Note: the PDK is modified. The flow below ran on ASAP7 with modified .lib files, in which the cells' delays, pin capacitances and power were randomly rescaled. The results are therefore not those of the original ASAP7. The other PDK files (.lef, .gds, wire RC) are unchanged.

--- config.mk ---
export PLATFORM = asap7
export DESIGN_NAME = mem_port_arbiter
export DESIGN_NICKNAME = d
export VERILOG_FILES = /design/src/rtl/mem_port_arbiter.sv
export SDC_FILE = /design/constraint.sdc
export NUM_CORES = 1
export LEC_CHECK = 0
export BC_NLDM_LIB_FILES = /design/modified/asap7sc7p5t_AO_RVT_FF_nldm_211120.lib /design/modified/asap7sc7p5t_INVBUF_RVT_FF_nldm_220122.lib /design/modified/asap7sc7p5t_OA_RVT_FF_nldm_211120.lib /design/modified/asap7sc7p5t_SIMPLE_RVT_FF_nldm_211120.lib /design/modified/asap7sc7p5t_SEQ_RVT_FF_nldm_220123.lib
export BUFFER_PORTS_ARGS = -buffer_cell BUFx2_ASAP7_75t_R
export CORE_MARGIN = 1.5
export CORE_UTILIZATION = 34
export CORNER = BC
export CTS_BUF_LIST = BUFx4_ASAP7_75t_R BUFx8_ASAP7_75t_R
export DETAILED_ROUTE_END_ITERATION = 8
export PLACE_DENSITY_LB_ADDON = 0.3
export SLEW_MARGIN = 20
export SYNTH_ARGS = -nofsm -noshare
export SYNTH_HDL_FRONTEND = slang
export SYNTH_SLANG_ARGS = --single-unit
--- constraint.sdc ---
# times in ps, capacitances in fF
create_clock -name clk -period 290 [get_ports clk]
set_input_delay 14.5 -clock clk [delete_from_list [all_inputs] [get_ports clk]]
set_output_delay 14.5 -clock clk [all_outputs]
set_load 1 [all_outputs]
--- src/rtl/mem_port_arbiter.sv ---
// Two-port arbiter in front of a single synchronous 1024x32 memory port.
// Port 0 is the CPU path, port 1 the loader. Round-robin on ties, optional
// locked bursts, and a starvation breaker that forces the waiting port through
// after MAX_WAIT consecutive denied cycles.
module mem_port_arbiter #(
    parameter int unsigned ADDR_W   = 32,
    parameter int unsigned DATA_W   = 32,
    parameter int unsigned MAX_WAIT = 8
) (
    input  logic              clk,
    input  logic              rst,
    input  logic              req0,
    input  logic              req1,
    input  logic              we0,
    input  logic              we1,
    input  logic              lock0,
    input  logic              lock1,
    input  logic [ADDR_W-1:0] addr0,
    input  logic [ADDR_W-1:0] addr1,
    input  logic [DATA_W-1:0] wdata0,
    input  logic [DATA_W-1:0] wdata1,
    output logic              gnt0,
    output logic              gnt1,
    output logic              rvalid0,
    output logic              rvalid1,
    output logic [DATA_W-1:0] rdata,
    output logic              mem_we,
    output logic [ADDR_W-1:0] mem_raddr,
    output logic [ADDR_W-1:0] mem_waddr,
    output logic [DATA_W-1:0] mem_wdata,
    input  logic [DATA_W-1:0] mem_rdata
);

    localparam int unsigned CNT_W = $clog2(MAX_WAIT + 1);

    typedef enum logic [1:0] {StRr, StLock0, StLock1} state_e;

    state_e           state_q, state_d;
    logic             last_q, last_d;      // last granted port
    logic [CNT_W-1:0] wait_q, wait_d;      // denied cycles of the port waiting on a lock
    logic             rvalid0_q, rvalid1_q;
    logic             held0, held1;
    logic             brk;                 // starvation break this cycle

    // Grant decision: lock holder first (unless the waiter has starved), else round-robin.
    always_comb begin
        gnt0  = 1'b0;
        gnt1  = 1'b0;
        brk   = 1'b0;
        held0 = (state_q == StLock0) && req0 && lock0;
        held1 = (state_q == StLock1) && req1 && lock1;
        if (held0) begin
            if (req1 && (wait_q == CNT_W'(MAX_WAIT))) begin
                gnt1 = 1'b1;
                brk  = 1'b1;
            end else begin
                gnt0 = 1'b1;
            end
        end else if (held1) begin
            if (req0 && (wait_q == CNT_W'(MAX_WAIT))) begin
                gnt0 = 1'b1;
                brk  = 1'b1;
            end else begin
                gnt1 = 1'b1;
            end
        end else if (req0 && (!req1 || last_q)) begin
            gnt0 = 1'b1;
        end else if (req1) begin
            gnt1 = 1'b1;
        end
        if (rst) begin
            gnt0 = 1'b0;
            gnt1 = 1'b0;
        end
    end

    // Next state: a locked grant (not a forced break) enters/stays in LOCKn, else RR.
    always_comb begin
        state_d = StRr;
        last_d  = last_q;
        wait_d  = '0;
        if (gnt0 || gnt1) begin
            last_d = gnt1;
        end
        if (gnt0 && lock0 && !brk) begin
            state_d = StLock0;
            if (req1) begin
                // Count continues only while the same port keeps the lock.
                wait_d = (state_q == StLock0) ? wait_q + CNT_W'(1) : CNT_W'(1);
            end
        end else if (gnt1 && lock1 && !brk) begin
            state_d = StLock1;
            if (req0) begin
                wait_d = (state_q == StLock1) ? wait_q + CNT_W'(1) : CNT_W'(1);
            end
        end
    end

    // Memory bus mux: winner drives everything, idle bus is all zero.
    always_comb begin
        mem_we    = 1'b0;
        mem_raddr = '0;
        mem_waddr = '0;
        mem_wdata = '0;
        if (gnt0) begin
            mem_we    = we0;
            mem_raddr = addr0;
            mem_waddr = addr0;
            mem_wdata = wdata0;
        end else if (gnt1) begin
            mem_we    = we1;
            mem_raddr = addr1;
            mem_waddr = addr1;
            mem_wdata = wdata1;
        end
    end

    // State registers and read-valid pipeline, synchronous reset.
    always_ff @(posedge clk) begin
        if (rst) begin
            state_q   <= StRr;
            last_q    <= 1'b1;
            wait_q    <= '0;
            rvalid0_q <= 1'b0;
            rvalid1_q <= 1'b0;
        end else begin
            state_q   <= state_d;
            last_q    <= last_d;
            wait_q    <= wait_d;
            rvalid0_q <= gnt0 & ~we0;
            rvalid1_q <= gnt1 & ~we1;
        end
    end

    assign rvalid0 = rvalid0_q;
    assign rvalid1 = rvalid1_q;
    assign rdata   = mem_rdata;

endmodule

--- asap7_excerpts/config.mk ---
# From asap7/config.mk (excerpt)
# A value set with ?= is a default, which the design's own settings replace.
export DONT_USE_CELLS          = *x1p*_ASAP7* *xp*_ASAP7*
export DONT_USE_CELLS          += SDF* ICG*
export MIN_ROUTING_LAYER       ?= M2
export MIN_CLK_ROUTING_LAYER   ?= M4
export MAX_ROUTING_LAYER       ?= M7
--- asap7_excerpts/tech.lef ---
# From asap7/lef/asap7_tech_1x_201209.lef (excerpt)
LAYER M1
  TYPE ROUTING ;
  DIRECTION VERTICAL ;
  PITCH 0.036 ;
  WIDTH 0.018 ;
END M1
LAYER M2
  TYPE ROUTING ;
  DIRECTION HORIZONTAL ;
  WIDTH 0.018 ;
  PITCH 0.045 0.036 ;
END M2
LAYER M3
  TYPE ROUTING ;
  DIRECTION VERTICAL ;
  PITCH 0.036 ;
  WIDTH 0.018 ;
END M3
LAYER M4
  TYPE ROUTING ;
  DIRECTION HORIZONTAL ;
  PITCH 0.048 ;
  WIDTH 0.024 ;
END M4
LAYER M5
  TYPE ROUTING ;
  DIRECTION VERTICAL ;
  PITCH 0.048 ;
  WIDTH 0.024 ;
END M5
LAYER M6
  TYPE ROUTING ;
  DIRECTION HORIZONTAL ;
  PITCH 0.064 ;
  WIDTH 0.032 ;
END M6
LAYER M7
  TYPE ROUTING ;
  DIRECTION VERTICAL ;
  PITCH 0.064 ;
  WIDTH 0.032 ;
  TYPE ROUTING ;
  DIRECTION VERTICAL ;
END M7
# From asap7/lef/asap7sc7p5t_28_R_1x_220121a.lef (excerpt)
SITE asap7sc7p5t
  CLASS CORE ;
  SIZE 0.054 BY 0.270 ;
END asap7sc7p5t
--- asap7_excerpts/setRC.tcl ---
# From asap7/setRC.tcl (excerpt)
# kohm/um and fF/um, for estimates until the routed wires are extracted.
set_layer_rc -layer M2 -resistance 4.62311E-02 -capacitance 1.84542E-01
set_layer_rc -layer M3 -resistance 3.63251E-02 -capacitance 1.53955E-01
set_layer_rc -layer M4 -resistance 2.03083E-02 -capacitance 1.89434E-01
set_layer_rc -layer M5 -resistance 1.93005E-02 -capacitance 1.71593E-01
set_layer_rc -layer M6 -resistance 1.18619E-02 -capacitance 1.76146E-01
set_layer_rc -layer M7 -resistance 1.25311E-02 -capacitance 1.47030E-01
set_wire_rc -signal -resistance 3.23151E-02 -capacitance 1.73323E-01
set_wire_rc -clock -resistance 5.13971E-02 -capacitance 1.44549E-01
--- asap7_excerpts/modified/cells.lib ---
/* Modified .lib (not the original ASAP7 values) */
/* Excerpt of the modified library that the flow read. Cells: for some kinds of gate, the type with
   the most instances after synthesis (run 1). It also covers part of the worst setup path after
   layout (run 1). Some of that path's arcs have their delay table, with only the index points near
   the path's slews and loads. Where several tables fit an arc's edges, the slowest sets its delay;
   tables that set no delay on this path are left out. Further tables are examples, with their first
   few index points only. All files have the units and conditions of the first. Other cells,
   attributes and tables are omitted. */
/* /design/modified/asap7sc7p5t_AO_RVT_FF_nldm_211120.lib (modified) */
library (asap7sc7p5t_AO_RVT_FF_nldm_211120) {
  delay_model : table_lookup;
  capacitive_load_unit (1,ff);
  leakage_power_unit : "1pW";
  time_unit : "1ps";
  voltage_unit : "1V";
  nom_voltage : 0.77;
  lu_table_template (delay_template_7x7_x1) {
    variable_1 : input_net_transition;
    variable_2 : total_output_net_capacitance;
  }
  power_lut_template (power_template_7x7_x1) {
    variable_1 : input_transition_time;
    variable_2 : total_output_net_capacitance;
  }
  cell (AO22x2_ASAP7_75t_R) {
    area : 0.1458;
    leakage_power () {
      value : 183.704;
    }
    pin (Y) {
      direction : output;
      function : "(A1 * A2) + (B1 * B2)";
      internal_power () {
        related_pin : "B2";
        when : "(!A1 * !A2 * B1)";
        rise_power (power_template_7x7_x1) {
          index_1 ("5, 10");
          index_2 ("1.44, 2.88, 5.76");
          values ( \
            "0.153698, 0.160322, 0.168026", \
            "0.148836, 0.155072, 0.16293" \
          );
        }
      }
    }
    pin (A1) {
      direction : input;
      capacitance : 0.612793;
    }
    pin (A2) {
      direction : input;
      capacitance : 0.666014;
    }
    pin (B1) {
      direction : input;
      capacitance : 0.652038;
    }
    pin (B2) {
      direction : input;
      capacitance : 0.69418;
    }
  }
  cell (AO32x2_ASAP7_75t_R) {
    area : 0.13122;
    pin (Y) {
      direction : output;
      function : "(A1 * A2 * A3) + (B1 * B2)";
      timing () {
        related_pin : "B1";
        timing_sense : positive_unate;
        timing_type : combinational;
        when : "(A1 * A2 * !A3 * B2)";
        cell_rise (delay_template_7x7_x1) {
          index_1 ("5, 10, 20");
          index_2 ("1.44, 2.88, 5.76");
          values ( \
            "18.6552, 21.4195, 25.9286", \
            "19.972, 22.7489, 27.2094", \
            "22.5583, 25.3095, 29.8007" \
          );
        }
      }
    }
    pin (A1) {
      direction : input;
      capacitance : 0.601257;
    }
    pin (A2) {
      direction : input;
      capacitance : 0.502412;
    }
    pin (A3) {
      direction : input;
      capacitance : 0.55342;
    }
    pin (B1) {
      direction : input;
      capacitance : 0.521474;
    }
    pin (B2) {
      direction : input;
      capacitance : 0.474685;
    }
  }
}
/* /design/modified/asap7sc7p5t_INVBUF_RVT_FF_nldm_220122.lib (modified) */
library (asap7sc7p5t_INVBUF_RVT_FF_nldm_211120) {
  lu_table_template (delay_template_7x7_x1) {
    variable_1 : input_net_transition;
    variable_2 : total_output_net_capacitance;
  }
  power_lut_template (power_template_7x7_x1) {
    variable_1 : input_transition_time;
    variable_2 : total_output_net_capacitance;
  }
  cell (BUFx2_ASAP7_75t_R) {
    area : 0.0729;
    leakage_power () {
      value : 160.041;
    }
    pin (Y) {
      direction : output;
      function : "A";
      timing () {
        related_pin : "A";
        timing_sense : positive_unate;
        timing_type : combinational;
        cell_rise (delay_template_7x7_x1) {
          index_1 ("5, 10, 20");
          index_2 ("1.44, 2.88, 5.76");
          values ( \
            "11.9347, 14.0856, 17.8996", \
            "13.3688, 15.5142, 19.3305", \
            "15.9102, 18.0422, 21.8489" \
          );
        }
      }
      internal_power () {
        related_pin : "A";
        rise_power (power_template_7x7_x1) {
          index_1 ("5, 10");
          index_2 ("1.44, 2.88, 5.76");
          values ( \
            "0.241078, 0.25208, 0.263757", \
            "0.233862, 0.243442, 0.254558" \
          );
        }
      }
    }
    pin (A) {
      direction : input;
      capacitance : 0.55396;
    }
  }
  cell (BUFx3_ASAP7_75t_R) {
    area : 0.08748;
    pin (Y) {
      direction : output;
      function : "A";
      timing () {
        related_pin : "A";
        timing_sense : positive_unate;
        timing_type : combinational;
        cell_rise (delay_template_7x7_x1) {
          index_1 ("5, 10");
          index_2 ("23.04, 46.08");
          values ( \
            "29.5422, 48.5076", \
            "30.9276, 49.8901" \
          );
        }
      }
    }
    pin (A) {
      direction : input;
      capacitance : 0.665772;
    }
  }
  cell (INVx1_ASAP7_75t_R) {
    area : 0.04374;
    leakage_power () {
      value : 28.0499;
    }
    pin (Y) {
      direction : output;
      function : "!A";
    }
    pin (A) {
      direction : input;
      capacitance : 0.676879;
    }
  }
  cell (INVx2_ASAP7_75t_R) {
    area : 0.05832;
    pin (Y) {
      direction : output;
      function : "!A";
      timing () {
        related_pin : "A";
        timing_sense : negative_unate;
        timing_type : combinational;
        cell_rise (delay_template_7x7_x1) {
          index_1 ("20, 40");
          index_2 ("1.44, 2.88");
          values ( \
            "5.28573, 7.20826", \
            "7.02592, 9.5687" \
          );
        }
      }
    }
    pin (A) {
      direction : input;
      capacitance : 1.30725;
    }
  }
}
/* /design/modified/asap7sc7p5t_OA_RVT_FF_nldm_211120.lib (modified) */
library (asap7sc7p5t_OA_RVT_FF_nldm_211120) {
  lu_table_template (delay_template_7x7_x1) {
    variable_1 : input_net_transition;
    variable_2 : total_output_net_capacitance;
  }
  cell (OAI21x1_ASAP7_75t_R) {
    area : 0.11664;
    leakage_power () {
      value : 161.171;
    }
    pin (Y) {
      direction : output;
      function : "(!A1 * !A2) + (!B)";
      timing () {
        related_pin : "A1";
        timing_sense : negative_unate;
        timing_type : combinational;
        cell_rise (delay_template_7x7_x1) {
          index_1 ("5, 10");
          index_2 ("0.72, 1.44, 2.88");
          values ( \
            "5.71808, 7.15503, 9.93525", \
            "6.84714, 8.26155, 11.0503" \
          );
        }
      }
    }
    pin (A1) {
      direction : input;
      capacitance : 1.40031;
    }
    pin (A2) {
      direction : input;
      capacitance : 1.21918;
    }
    pin (B) {
      direction : input;
      capacitance : 1.55815;
    }
  }
}
/* /design/modified/asap7sc7p5t_SIMPLE_RVT_FF_nldm_211120.lib (modified) */
library (asap7sc7p5t_SIMPLE_RVT_FF_nldm_250407) {
  lu_table_template (delay_template_7x7) {
    variable_1 : input_net_transition;
    variable_2 : total_output_net_capacitance;
  }
  cell (AND2x2_ASAP7_75t_R) {
    area : 0.08748;
    cell_leakage_power : 104.184;
    leakage_power () {
      value : 104.184;
    }
    pin (Y) {
      direction : output;
      function : "(A * B)";
    }
    pin (A) {
      direction : input;
      capacitance : 0.52594;
    }
    pin (B) {
      direction : input;
      capacitance : 0.53662;
    }
  }
  cell (AND2x4_ASAP7_75t_R) {
    area : 0.1458;
    pin (Y) {
      direction : output;
      function : "(A * B)";
      timing () {
        related_pin : "B";
        timing_sense : positive_unate;
        timing_type : combinational;
        cell_rise (delay_template_7x7) {
          index_1 ("40, 80");
          index_2 ("2.88, 5.76");
          values ( \
            "23.5792, 26.3751", \
            "28.382, 31.2048" \
          );
        }
      }
    }
    pin (A) {
      direction : input;
      capacitance : 1.04931;
    }
    pin (B) {
      direction : input;
      capacitance : 1.01119;
    }
  }
  cell (AND4x1_ASAP7_75t_R) {
    area : 0.10206;
    pin (Y) {
      direction : output;
      function : "(A * B * C * D)";
      timing () {
        related_pin : "B";
        timing_sense : positive_unate;
        timing_type : combinational;
        cell_rise (delay_template_7x7) {
          index_1 ("5, 10, 20");
          index_2 ("2.88, 5.76, 11.52, 23.04");
          values ( \
            "30.8694, 40.1009, 57.1944, 90.5377", \
            "31.8625, 41.0938, 58.1952, 91.5433", \
            "34.0217, 43.2513, 60.3517, 93.7213" \
          );
        }
      }
    }
    pin (A) {
      direction : input;
      capacitance : 0.611559;
    }
    pin (B) {
      direction : input;
      capacitance : 0.570889;
    }
    pin (C) {
      direction : input;
      capacitance : 0.569263;
    }
    pin (D) {
      direction : input;
      capacitance : 0.585952;
    }
  }
  cell (NAND2x1_ASAP7_75t_R) {
    area : 0.08748;
    cell_leakage_power : 93.4692;
    leakage_power () {
      value : 93.4692;
    }
    pin (Y) {
      direction : output;
      function : "(!A) + (!B)";
      timing () {
        related_pin : "A";
        timing_sense : negative_unate;
        timing_type : combinational;
        cell_rise (delay_template_7x7) {
          index_1 ("5, 10, 20");
          index_2 ("0.72, 1.44, 2.88");
          values ( \
            "4.96316, 6.24461, 8.73555", \
            "6.01215, 7.30125, 9.80915", \
            "7.86835, 9.40218, 12.009" \
          );
        }
      }
    }
    pin (A) {
      direction : input;
      capacitance : 1.21925;
    }
    pin (B) {
      direction : input;
      capacitance : 1.22102;
    }
  }
  cell (NOR2x1_ASAP7_75t_R) {
    area : 0.08748;
    cell_leakage_power : 53.6713;
    leakage_power () {
      value : 53.6713;
    }
    pin (Y) {
      direction : output;
      function : "(!A * !B)";
      timing () {
        related_pin : "A";
        timing_sense : negative_unate;
        timing_type : combinational;
        cell_rise (delay_template_7x7) {
          index_1 ("5, 10, 20");
          index_2 ("0.72, 1.44, 2.88");
          values ( \
            "6.6585, 8.51233, 12.1382", \
            "7.85451, 9.76751, 13.4115", \
            "9.39535, 11.6762, 15.7253" \
          );
        }
      }
    }
    pin (A) {
      direction : input;
      capacitance : 1.1766;
    }
    pin (B) {
      direction : input;
      capacitance : 1.19253;
    }
  }
  cell (OR3x4_ASAP7_75t_R) {
    area : 0.13122;
    cell_leakage_power : 210.149;
    leakage_power () {
      value : 210.149;
    }
    pin (Y) {
      direction : output;
      function : "(A) + (B) + (C)";
      timing () {
        related_pin : "A";
        timing_sense : positive_unate;
        timing_type : combinational;
        cell_rise (delay_template_7x7) {
          index_1 ("5, 10");
          index_2 ("2.88, 5.76");
          values ( \
            "11.7522, 13.6931", \
            "12.994, 14.9333" \
          );
        }
      }
    }
    pin (A) {
      direction : input;
      capacitance : 0.883503;
    }
    pin (B) {
      direction : input;
      capacitance : 0.827969;
    }
    pin (C) {
      direction : input;
      capacitance : 0.86707;
    }
  }
  cell (XNOR2x2_ASAP7_75t_R) {
    area : 0.16038;
    cell_leakage_power : 248.528;
    leakage_power () {
      value : 248.528;
    }
    pin (Y) {
      direction : output;
      function : "(A * B) + (!A * !B)";
      timing () {
        related_pin : "A";
        timing_sense : non_unate;
        timing_type : combinational;
        cell_rise (delay_template_7x7) {
          index_1 ("5, 10, 20");
          index_2 ("1.44, 2.88, 5.76");
          values ( \
            "23.2235, 25.763, 30.3223", \
            "24.5176, 27.0631, 31.6178", \
            "26.7824, 29.3247, 33.8912" \
          );
        }
      }
    }
    pin (A) {
      direction : input;
      capacitance : 1.42856;
    }
    pin (B) {
      direction : input;
      capacitance : 1.33893;
    }
  }
}
/* /design/modified/asap7sc7p5t_SEQ_RVT_FF_nldm_220123.lib (modified) */
library (asap7sc7p5t_SEQ_RVT_FF_nldm_220123) {
  lu_table_template (delay_template_7x7) {
    variable_1 : input_net_transition;
    variable_2 : total_output_net_capacitance;
  }
  power_lut_template (passive_power_template_7x1) {
    variable_1 : input_transition_time;
  }
  cell (DFFHQNx1_ASAP7_75t_R) {
    area : 0.2916;
    leakage_power () {
      value : 147.684;
    }
    pin (QN) {
      direction : output;
      function : "IQN";
      timing () {
        related_pin : "CLK";
        timing_sense : non_unate;
        timing_type : rising_edge;
        cell_fall (delay_template_7x7) {
          index_1 ("10, 20, 40");
          index_2 ("2.88, 5.76");
          values ( \
            "31.8903, 38.446", \
            "33.8956, 40.4534", \
            "36.7964, 43.354" \
          );
        }
      }
    }
    pin (CLK) {
      direction : input;
      capacitance : 0.678613;
      internal_power () {
        when : "(!D * !QN)";
        fall_power (passive_power_template_7x1) {
          index_1 ("5, 10, 20");
          values ( \
            "0.452562, 0.448909, 0.445657" \
          );
        }
      }
    }
    pin (D) {
      direction : input;
      capacitance : 0.807755;
    }
    ff (IQN,IQNN) {
      clocked_on : "CLK";
      next_state : "!D";
    }
  }
}
The following results are with the modified .lib, not the original.
# Cells and area after synthesis (run 1), for the excerpt's cell types
synth_cells_by_type:
  columns: ["cell_type", "count", "area_um2"]
  rows:
  - ["BUFx2", 71, 5.176]
  - ["AO22x2", 38, 5.540]
  - ["DFFHQNx1", 9, 2.624]
  - ["INVx1", 8, 0.350]
  - ["AND2x2", 5, 0.437]
  - ["NAND2x1", 4, 0.350]
  - ["BUFx3", 3, 0.262]
  - ["NOR2x1", 3, 0.262]
  - ["AND2x4", 2, 0.292]
  - ["OR3x4", 2, 0.262]
  - ["OAI21x1", 2, 0.233]
  - ["AND4x1", 2, 0.204]
  - ["XNOR2x2", 1, 0.160]
  - ["AO32x2", 1, 0.131]
  - ["INVx2", 1, 0.058]
  - ["other types (14)", 54, 7.407]
  - ["all cells", 206, 23.751]

# Cell delays on the worst setup path of the routed design (run 1)
# Loads are pin plus wire capacitance. Wire resistance can move a delay away from a plain table lookup.
layout_launch:
  path_kind: "register to output"
  launch_clk_at_ps: 33.7
layout_arcs:
  columns: ["cell_type", "pins", "edges", "wire_delay_in_ps", "in_slew_ps", "load_cap_fF", "cell_delay_ps"]
  rows:
  - ["DFFHQNx1", "CLK -> QN", "rise -> fall", 0.0, 12.5, 3.56, 33.8]
  - ["INVx2", "A -> Y", "fall -> rise", 0.2, 21.3, 2.16, 6.3]
  - ["AND4x1", "B -> Y", "rise -> rise", 0.1, 7.8, 8.51, 48.3]
  - ["AND2x4", "B -> Y", "rise -> rise", 1.0, 63.5, 0.61, 24.2]
  - ["AO32x2", "B1 -> Y", "rise -> rise", 0.0, 7.3, 1.48, 19.3]
  - ["BUFx3", "A -> Y", "rise -> rise", 0.1, 9.9, 26.23, 27.8]
  - ["AO22x2", "A2 -> Y", "rise -> rise", 11.3, 65.9, 1.27, 25.9]
  - ["BUFx2", "A -> Y", "rise -> rise", 0.0, 8.8, 1.56, 13.1]
layout_path_end:
  arrival_time_ps: 245.7
  required_time_ps: 275.5
  setup_slack_ps: 29.8

The following results are with the modified .lib, not the original.
==> results of run 1 <==
-- through the flow --
stage	utilization	instances	setup WS [ps]
3_5_place_dp	0.535	425	70.7
2_1_floorplan	-	206	103
6_report	0.542	431	29.8
3_3_place_gp	0.535	425	73.4
5_1_grt	0.542	431	23.9
4_1_cts	0.542	431	33.8
-- final timing paths --
kind,cells after the start,startpoint,end
min,3,we1,rvalid1
max reg2reg,7,state_q[0],wait_q[2]
min reg2reg,2,last_q,last_q
max,7,state_q[0],mem_waddr[4]
-- power groups by stage --
stage | sequential, mW | combinational [mW] | clock, mW
6_report | 0.0317 | 0.138 | 0.0506
5_1_grt | 0.0318 | 0.145 | 0.0521
4_1_cts | 0.0317 | 0.140 | 0.0511
3_5_place_dp | 0.0326 | 0.139 | 0
3_3_place_gp | 0.0326 | 0.138 | 0
2_1_floorplan | 0.0319 | 0.0808 | 0
-- layout make-up --
class / instances / area [sq um]
clock buffers: 3 / 0.306
clock inverters: 1 / 0.0729
fillers: 388 / 30.8
inverters: 9 / 0.408
multi-input cells: 107 / 13.7
flip-flops and latches: 9 / 2.62
well taps: 60 / 1.75
repair buffers: 242 / 17.7
-- cells in the mapped netlist, drive strengths merged --
| master | number | area, sq um |
|---|---|---|
| AND3 | 3 | 0.262 |
| OA211 | 1 | 0.117 |
| DFFHQN | 9 | 2.62 |
| AO22 | 64 | 8.95 |
| OA21 | 2 | 0.204 |
| NAND2 | 4 | 0.350 |
| AO21 | 4 | 0.350 |
| INV | 9 | 0.408 |
| AND2 | 7 | 0.729 |
| OR3 | 3 | 0.350 |
| OAI21 | 2 | 0.233 |
| BUF | 81 | 7.04 |
| OR4 | 1 | 0.102 |
| AO32 | 2 | 0.248 |
| AOI21 | 3 | 0.350 |
| NOR2 | 3 | 0.262 |
| AND4 | 5 | 0.554 |
| XOR2 | 1 | 0.160 |
| XNOR2 | 1 | 0.160 |
| AND5 | 1 | 0.292 |
-- worst max-delay path: stages, from the launching register on --
cell and delay (ps):
DFFHQNx1 34, INVx2 6, AND4x1 48, AND2x4 24
AO32x2 19, BUFx3 28, AO22x2 26, BUFx2 13
-- logic make-up (layout without fill, tap and decap cells) --
logic type | count (synthesis) | after routing | share of synthesized area
buffers and inverters | 90 | 255 | 0.314
flip-flops | 9 | 9 | 0.110
AO/OA/AOI/OAI | 78 | 78 | 0.440
XOR/XNOR | 2 | 2 | 0.0135
AND/OR/NAND/NOR | 27 | 27 | 0.122
-- per-layer routing --
metal | share of wire | routed length (um)
M4 | 0.20 | 210
M2 | 0.30 | 307
M3 | 0.35 | 362
M6 | 0.014 | 14
M5 | 0.13 | 130
M7 | 0 | 0
-- flip-flops by register name (all words and copies together), names as in the netlist --
register,cells
rvalid0,1
last_q,1
rvalid1,1
wait_q,4
state_q,2
-- timing repair --
action                                 4_1_cts  5_1_grt
endpoints found under the hold margin        2        0
hold buffers                                 2        0
setup buffers                                0        0
==> impl_metrics.env, run 1 <==
export IMPL_syn_inst=206
export IMPL_initial_core_util=0.353
export IMPL_avgViaCountPerCell=6.22
export IMPL_worst_hold_path_type="input port to flop"
export IMPL_netlist_cell_type_count=29
export IMPL_synth_fp_nets=374
export IMPL_cts_resized=0
export IMPL_drive_gt1_frac=0.819
export IMPL_wire_per_inst_um=2.38
export IMPL_io_buffers=236
export IMPL_num_rows=30
export IMPL_drt_pass1_iterations=3
export IMPL_intPower_mw=0.143
export IMPL_switching_share=0.353
export IMPL_grt_pass1_vias=2627
export IMPL_m3_usage=0.147
export IMPL_p_switching_mw=0.0777
export IMPL_ant_nets=0
export IMPL_grt_overflow_total=0
export IMPL_numCtsBuffers=3
export IMPL_fin_crit_sh=0.897
export IMPL_yosysSeqAreaShare=0.110
export IMPL_hold_violations=0
export IMPL_worstSetupStartpointType="flop"
export IMPL_yosys_warnings=1
export IMPL_dp_hpwl_um=929
export IMPL_fin_nets=540
export IMPL_clock_skew_ps=1.71
export IMPL_syn_to_final_growth_pct=53.8
export IMPL_grt_usage=0.0867
export IMPL_critPathKind="flop to output pin"
export IMPL_netlist_area_sq_um=23.8
export IMPL_die_h_um=11.4
export IMPL_power_per_cell_area_nw_per_um2=6030
export IMPL_final_common_cell="BUFx2"
export IMPL_slew_headroom=0.718
export IMPL_rrSetupSlack_ps=90
export IMPL_top_usage_layer="M2"
export IMPL_p_clk_frac=0.230
export IMPL_setup_violations=0
export IMPL_fin_crit_ps=260
export IMPL_grt_use_m4=0.0695
export IMPL_cts_tree="built"
export IMPL_fp_dieW_um=11.4
export IMPL_cp_max_fo=34
export IMPL_worstSkewPairLatency_ps=34
export IMPL_cp_end_kind="output pin"
export IMPL_drt_iter0_drc=30
export IMPL_io_pins=301
export IMPL_clkSlewWorstSetupHoldPaths_ps=12
export IMPL_design_area_sq_um=36.5
export IMPL_arrival_ps=246
export IMPL_fin_tns_setup_ps=0
export IMPL_p_leak_nw=34.6
export IMPL_ctsLongestPathBuffers=2
export IMPL_layout_common_cells="BUFx2, AO22x2, AO22x1"
export IMPL_fmax_mhz=3840
export IMPL_critPathRequiredTime_ps=276
export IMPL_worstMarginPinSlew_ps=90.2
export IMPL_coreArea_sq_um=67.4
export IMPL_maxCapViolCount=0
export IMPL_grt_pass1_wl_um=1400
export IMPL_rsz0062_at_grt="false"
export IMPL_cts_sinks=9
export IMPL_grt_m2_usage=0.156
export IMPL_drv_slew=0
export IMPL_wl_um=1030
export IMPL_htreeDepth=1
export IMPL_status="completed"
export IMPL_diodes=0
export IMPL_grt_max_degree=43
export IMPL_gp_congestion=0.550
export IMPL_cts_root_buf="BUFx4"
export IMPL_via_count=2682
export IMPL_hold_worst_slack_ps=0.317
export IMPL_die_area_sq_um=129
export IMPL_combPwrFrac=0.626
export IMPL_ir_drop_uv=1830
export IMPL_finalPower_mw=0.220
export IMPL_synth_avg_cell_area_sq_um=0.115
export IMPL_placed_area_sq_um=36.0
export IMPL_seqPwrFrac=0.144
export IMPL_synth_seq_cells=9
export IMPL_drc=0
Note: power is estimated with default switching activity, not from simulation.
==> inputs of run 2 (changes only) <==
--- a/config.mk
+++ b/config.mk
@@ -12,8 +12,8 @@
 export CORNER = BC
 export CTS_BUF_LIST = BUFx4_ASAP7_75t_R BUFx8_ASAP7_75t_R
 export DETAILED_ROUTE_END_ITERATION = 8
-export PLACE_DENSITY_LB_ADDON = 0.3
-export SLEW_MARGIN = 20
+export PLACE_DENSITY = 0.95
+export SKIP_CTS_REPAIR_TIMING = 1
 export SYNTH_ARGS = -nofsm -noshare
 export SYNTH_HDL_FRONTEND = slang
 export SYNTH_SLANG_ARGS = --single-unit
The following results are with the modified .lib, not the original.
==> run 2 against run 1 <==
Against the previous run:
- sequential power is essentially flat
- flip-flop and latch count is the same
- maximum frequency shrank 0.88%
- via count grew 3.0%
- register-to-register slack gained 2 ps
- final area is the same
- wire length grew 8.5%
- clock skew grew 0.069 ps
- total power grew 0.35%
- utilization is the same
- sequential share of layout area is the same
- critical path type unchanged
- largest cell class unchanged
- largest power group unchanged
==> impl_metrics.env, run 2 (synthesis gave the netlist of run 1 again) <==
export IMPL_grt_max_degree=44
export IMPL_critPathKind="flop to output pin"
export IMPL_fin_crit_sh=0.905
export IMPL_cpPeakStageDelay_ps=49
export IMPL_num_fill_cells=393
export IMPL_p_leak_nw=34.6
export IMPL_worstHoldStart="we1"
export IMPL_rrSetupSlack_ps=92
export IMPL_clkSlewWorstSetupHoldPaths_ps=12
export IMPL_worst_hold_path_type="input port to flop"
export IMPL_worstMarginPinSlew_ps=85.0
export IMPL_largest_register="wait_q"
export IMPL_status="completed"
export IMPL_fmax_mhz=3810
export IMPL_dp_worst_setup_slack_ps=68.8
export IMPL_cpLargestDelayFamily="simple AND/OR/NAND/NOR gates"
export IMPL_worst_slack_ps=27.5
export IMPL_path_buf_inv=3
export IMPL_hold_violations=0
export IMPL_worstSkewPairLatency_ps=34
export IMPL_ctsLongestPathBuffers=2
export IMPL_worst_r2r_endpoint="wait_q[2]"
export IMPL_grt_pass1_wl_um=1490
export IMPL_drt_pass1_iterations=3
export IMPL_r2r_cells=7
export IMPL_largest_reg_flops=4
export IMPL_cts_sinks=9
export IMPL_slew_headroom=0.734
export IMPL_cts_root_buf="BUFx4"
export IMPL_die_h_um=11.4
export IMPL_ant_nets=0
export IMPL_worstSetupStartpointType="flop"
export IMPL_drt_iter0_drc=44
export IMPL_io_buffers=236
export IMPL_critPathRequiredTime_ps=276
export IMPL_drive_gt1_frac=0.819
export IMPL_fp_dieW_um=11.4
export IMPL_timing_rr_start="state_q[0]"
export IMPL_via_count=2763
export IMPL_cp_end_kind="output pin"
export IMPL_layout_common_cells="BUFx2, AO22x2, AO22x1"
export IMPL_maxCapViolCount=0
export IMPL_final_common_cell="BUFx2"
export IMPL_diodes=0
export IMPL_reg_largest_list="wait_q (4), state_q (2)"
export IMPL_die_area_sq_um=129
export IMPL_avgViaCountPerCell=6.41
export IMPL_htreeDepth=1
export IMPL_numCtsBuffers=3
export IMPL_cp_slowest_cell="AND4x1"
export IMPL_fin_crit_ps=262
export IMPL_initial_core_util=0.353
export IMPL_ir_drop_uv=1740
export IMPL_num_rows=30
export IMPL_cts_tree="built"
export IMPL_power_per_cell_area_nw_per_um2=6050
export IMPL_dp_hpwl_um=1010
export IMPL_grt_pass1_vias=2659
export IMPL_fin_nets=540
export IMPL_grt_overflow_total=0
export IMPL_setup_violations=0
export IMPL_arrival_ps=248
export IMPL_holdPathEnd="rvalid1"
export IMPL_rsz0062_at_grt="false"
export IMPL_syn_to_final_growth_pct=53.8
export IMPL_drc=0
export IMPL_drv_slew=0
export IMPL_clock_skew_ps=1.78
export IMPL_io_pins=301
export IMPL_cp_max_fo=35
export IMPL_grt_usage=0.0940
export IMPL_wl_um=1110
export IMPL_gp_congestion=0.554
export IMPL_coreArea_sq_um=67.4
export IMPL_path_cells="INVx2 > AND4x1 > AND2x4 > AO32x2 > BUFx3 > AO22x2 > BUFx2"
export IMPL_hold_depth=3
export IMPL_fin_tns_setup_ps=0
export IMPL_wire_per_inst_um=2.58
run 2: routing by layer:
layer	part of all wire	routed length (um)	track usage
M2	0.29	322	0.166
M3	0.35	387	0.154
M4	0.22	249	0.0886
M5	0.13	145	0.0571
M6	0.0063	7	0.00859
M7	0	0	0
run 2: worst max path at each step:
stage	start	to	depth (start not counted)
after detailed placement	state_q[0]	mem_raddr[0]	7
after floorplan	state_q[0]	mem_waddr[23]	9
after CTS	state_q[0]	mem_raddr[0]	7
after global placement	state_q[0]	mem_waddr[31]	7
after global routing	state_q[0]	mem_raddr[0]	7
final	state_q[0]	mem_raddr[8]	7
run 2: through the flow:
step           instances  hold WS (ps)  power [mW]  utilization  area, sq um
5_1_grt              431         0.281       0.230        0.542         36.5
4_1_cts              429         -4.13       0.222        0.540         36.4
2_1_floorplan        206          17.6       0.113            -         23.8
3_5_place_dp         425          29.0       0.172        0.535         36.0
3_3_place_gp         425          29.0       0.170        0.535         36.0
6_report             431         0.315       0.221        0.542         36.5
run 2: layout make-up:
cell class	count	area, sq um	share of cell area
Clock buffer	3	0.306	0.00838
Clock inverter	1	0.0729	0.00200
Inverter	9	0.408	0.0112
Multi-Input combinational cell	107	13.7	0.374
Sequential cell	9	2.62	0.0718
Tap cell	60	1.75	0.0479
Timing Repair Buffer	242	17.7	0.484
run 2: worst reg2reg max path, stage delays in order, from the launching register on:
cell and delay (ps):
DFFHQNx1 34, INVx2 7, AND4x1 49, AOI21x1 14, AOI21x1 11, BUFx3 24, AND4x2 39, OA211x2 16
run 2: report_power, final:
| group | switching, mW | internal (mW) | total (mW) |
|---|---|---|---|
| Sequential | 0.00161 | 0.0302 | 0.0318 |
| Clock | 0.0222 | 0.0281 | 0.0502 |
| Combinational | 0.0547 | 0.0843 | 0.139 |
==> inputs of run 3 (changes only) <==
--- a/config.mk
+++ b/config.mk
@@ -8,11 +8,11 @@
 export BC_NLDM_LIB_FILES = /design/modified/asap7sc7p5t_AO_RVT_FF_nldm_211120.lib /design/modified/asap7sc7p5t_INVBUF_RVT_FF_nldm_220122.lib /design/modified/asap7sc7p5t_OA_RVT_FF_nldm_211120.lib /design/modified/asap7sc7p5t_SIMPLE_RVT_FF_nldm_211120.lib /design/modified/asap7sc7p5t_SEQ_RVT_FF_nldm_220123.lib
 export BUFFER_PORTS_ARGS = -buffer_cell BUFx2_ASAP7_75t_R
 export CORE_MARGIN = 1.5
-export CORE_UTILIZATION = 34
+export CORE_UTILIZATION = 28
 export CORNER = BC
 export CTS_BUF_LIST = BUFx4_ASAP7_75t_R BUFx8_ASAP7_75t_R
 export DETAILED_ROUTE_END_ITERATION = 8
-export PLACE_DENSITY = 0.95
+export PLACE_DENSITY_LB_ADDON = 0.12
 export SKIP_CTS_REPAIR_TIMING = 1
 export SYNTH_ARGS = -nofsm -noshare
 export SYNTH_HDL_FRONTEND = slang
==> constraint.sdc (replaced) <==
# times in ps, capacitances in fF
create_clock -name clk -period 230 [get_ports clk]
set_input_delay 11.5 -clock clk [delete_from_list [all_inputs] [get_ports clk]]
set_output_delay 11.5 -clock clk [all_outputs]
set_load 1 [all_outputs]
The following results are with the modified .lib, not the original.
==> run 3 against run 2 <==
Against the previous run:
- utilization decreased by 7.5 points
- wire length decreased by 1.4%
- sequential power increased by 26%
- non-clock buffer count increased by 8
- clock power increased by 25%
- global-route usage decreased by 1.4 points
- largest power group unchanged
- via count increased by 0.62%
- total power increased by 31%
- hold slack improved by 3.5 ps
- first-iteration DRC count decreased by 14%
- critical path depth increased by 1
==> impl_metrics.env, run 3 (synthesis gave the netlist of run 1 again) <==
export IMPL_io_buffers=236
export IMPL_critPathRequiredTime_ps=219
export IMPL_setup_violations=0
export IMPL_status="completed"
export IMPL_ctsLongestPathBuffers=2
export IMPL_p_leak_nw=37.7
export IMPL_fmax_mhz=4360
export IMPL_final_common_cell="BUFx2"
export IMPL_wl_um=1100
export IMPL_avgViaCountPerCell=6.23
export IMPL_clkSlewWorstSetupHoldPaths_ps=12
export IMPL_maxCapViolCount=0
export IMPL_worstSetupStartpointType="flop"
export IMPL_numCtsBuffers=3
export IMPL_via_count=2780
export IMPL_fin_util=0.468
export IMPL_arrival_ps=218
export IMPL_num_rows=33
export IMPL_fp_dieW_um=12.2
export IMPL_clock_skew_ps=1.68
export IMPL_diodes=0
export IMPL_wl_m3_um=391
export IMPL_gp_congestion=0.530
export IMPL_route_m4_wl_um=190
export IMPL_grt_pass1_wl_um=1510
export IMPL_instances_no_fill=446
export IMPL_fin_crit_ps=229
export IMPL_largest_register="wait_q"
export IMPL_hold_worst_slack_ps=3.82
export IMPL_layout_common_cells="BUFx2, AO22x2, AO22x1"
export IMPL_ir_drop_uv=3240
export IMPL_worst_hold_path_type="input port to flop"
export IMPL_placed_area_sq_um=36.6
export IMPL_critPathKind="flop to output pin"
export IMPL_slew_headroom=0.873
export IMPL_cp_max_fo=19
export IMPL_die_h_um=12.2
export IMPL_largest_reg_flops=4
export IMPL_fin_crit_sh=0.996
export IMPL_drt_pass1_iterations=2
export IMPL_dp_hpwl_um=953
export IMPL_worstSkewPairLatency_ps=34
export IMPL_cts_root_buf="BUFx4"
export IMPL_finalPower_mw=0.289
export IMPL_ant_nets=0
export IMPL_grt_max_degree=50
export IMPL_drive_gt1_frac=0.829
export IMPL_wire_per_inst_um=2.46
export IMPL_worstMarginPinSlew_ps=40.6
export IMPL_htreeDepth=1
export IMPL_m2_length_um=343
export IMPL_io_pins=301
export IMPL_cp_end_kind="output pin"
export IMPL_drt_iter0_drc=38
export IMPL_cts_tree="built"
export IMPL_grt_pass1_vias=2669
export IMPL_initial_core_util=0.290
export IMPL_dp_cells=433
export IMPL_rsz0062_at_grt="true"
export IMPL_design_area_sq_um=38.3
export IMPL_die_area_sq_um=149
export IMPL_grt_overflow_total=0
export IMPL_drc=0
export IMPL_fin_nets=549
export IMPL_cts_sinks=9
export IMPL_reg_largest_list="wait_q (4), state_q (2)"
export IMPL_grt_usage=0.0799
export IMPL_hold_violations=0
export IMPL_coreArea_sq_um=81.8
export IMPL_syn_to_final_growth_pct=61.1
export IMPL_drv_slew=0
export IMPL_power_per_cell_area_nw_per_um2=7540
==> run 3: cell type report <==
type	count	area (sq um)
Clock buffer	3	0.306
Clock inverter	1	0.0729
Fill cell	456	43.5
Inverter	9	0.408
Multi-Input combinational cell	108	13.9
Sequential cell	9	2.62
Tap cell	66	1.92
Timing Repair Buffer	250	19.0
==> run 3: per-layer routing <==
| metal | vias to the layer above | share of wire | global-route usage |
|---|---|---|---|
| M1 | 1047 | - | - |
| M2 | 1274 | 0.31 | 0.143 |
| M3 | 274 | 0.36 | 0.129 |
| M4 | 167 | 0.17 | 0.0649 |
| M5 | 18 | 0.15 | 0.0600 |
| M6 | 0 | 0.0064 | 0.00670 |
| M7 | - | 0 | 0 |
==> run 3: critical path: stages (launching register included) <==
cell	delay, ps
DFFHQNx1	34
INVx2	6
AND4x2	30
BUFx6f	14
NOR2x2	8
AO32x2	32
BUFx6f	19
AO22x2	21
BUFx2	13
==> run 3: final timing paths <==
path	from	to	slack [ps]	cells after the start
worst max-delay path	state_q[0]	mem_raddr[10]	0.9	8
worst min-delay path	lock0	state_q[0]	4	3
worst max register to register	state_q[0]	wait_q[2]	38	8
worst min register to register	last_q	last_q	43	2
==> run 3: power by group <==
part	switching (mW)	total [mW]	internal, mW
Combinational	0.0706	0.186	0.115
Clock	0.0272	0.0626	0.0354
Sequential	0.00201	0.0401	0.0381
Total	0.0998	0.289	0.189
==> run 3: metrics by stage <==
step                      setup TNS [ps]  setup WS [ps]
final                                  0          0.856
after floorplan                        0           45.5
after detailed placement               0           30.0
after CTS                           -181          -5.21
after global routing               -45.5          -2.09
after global placement                 0           30.8
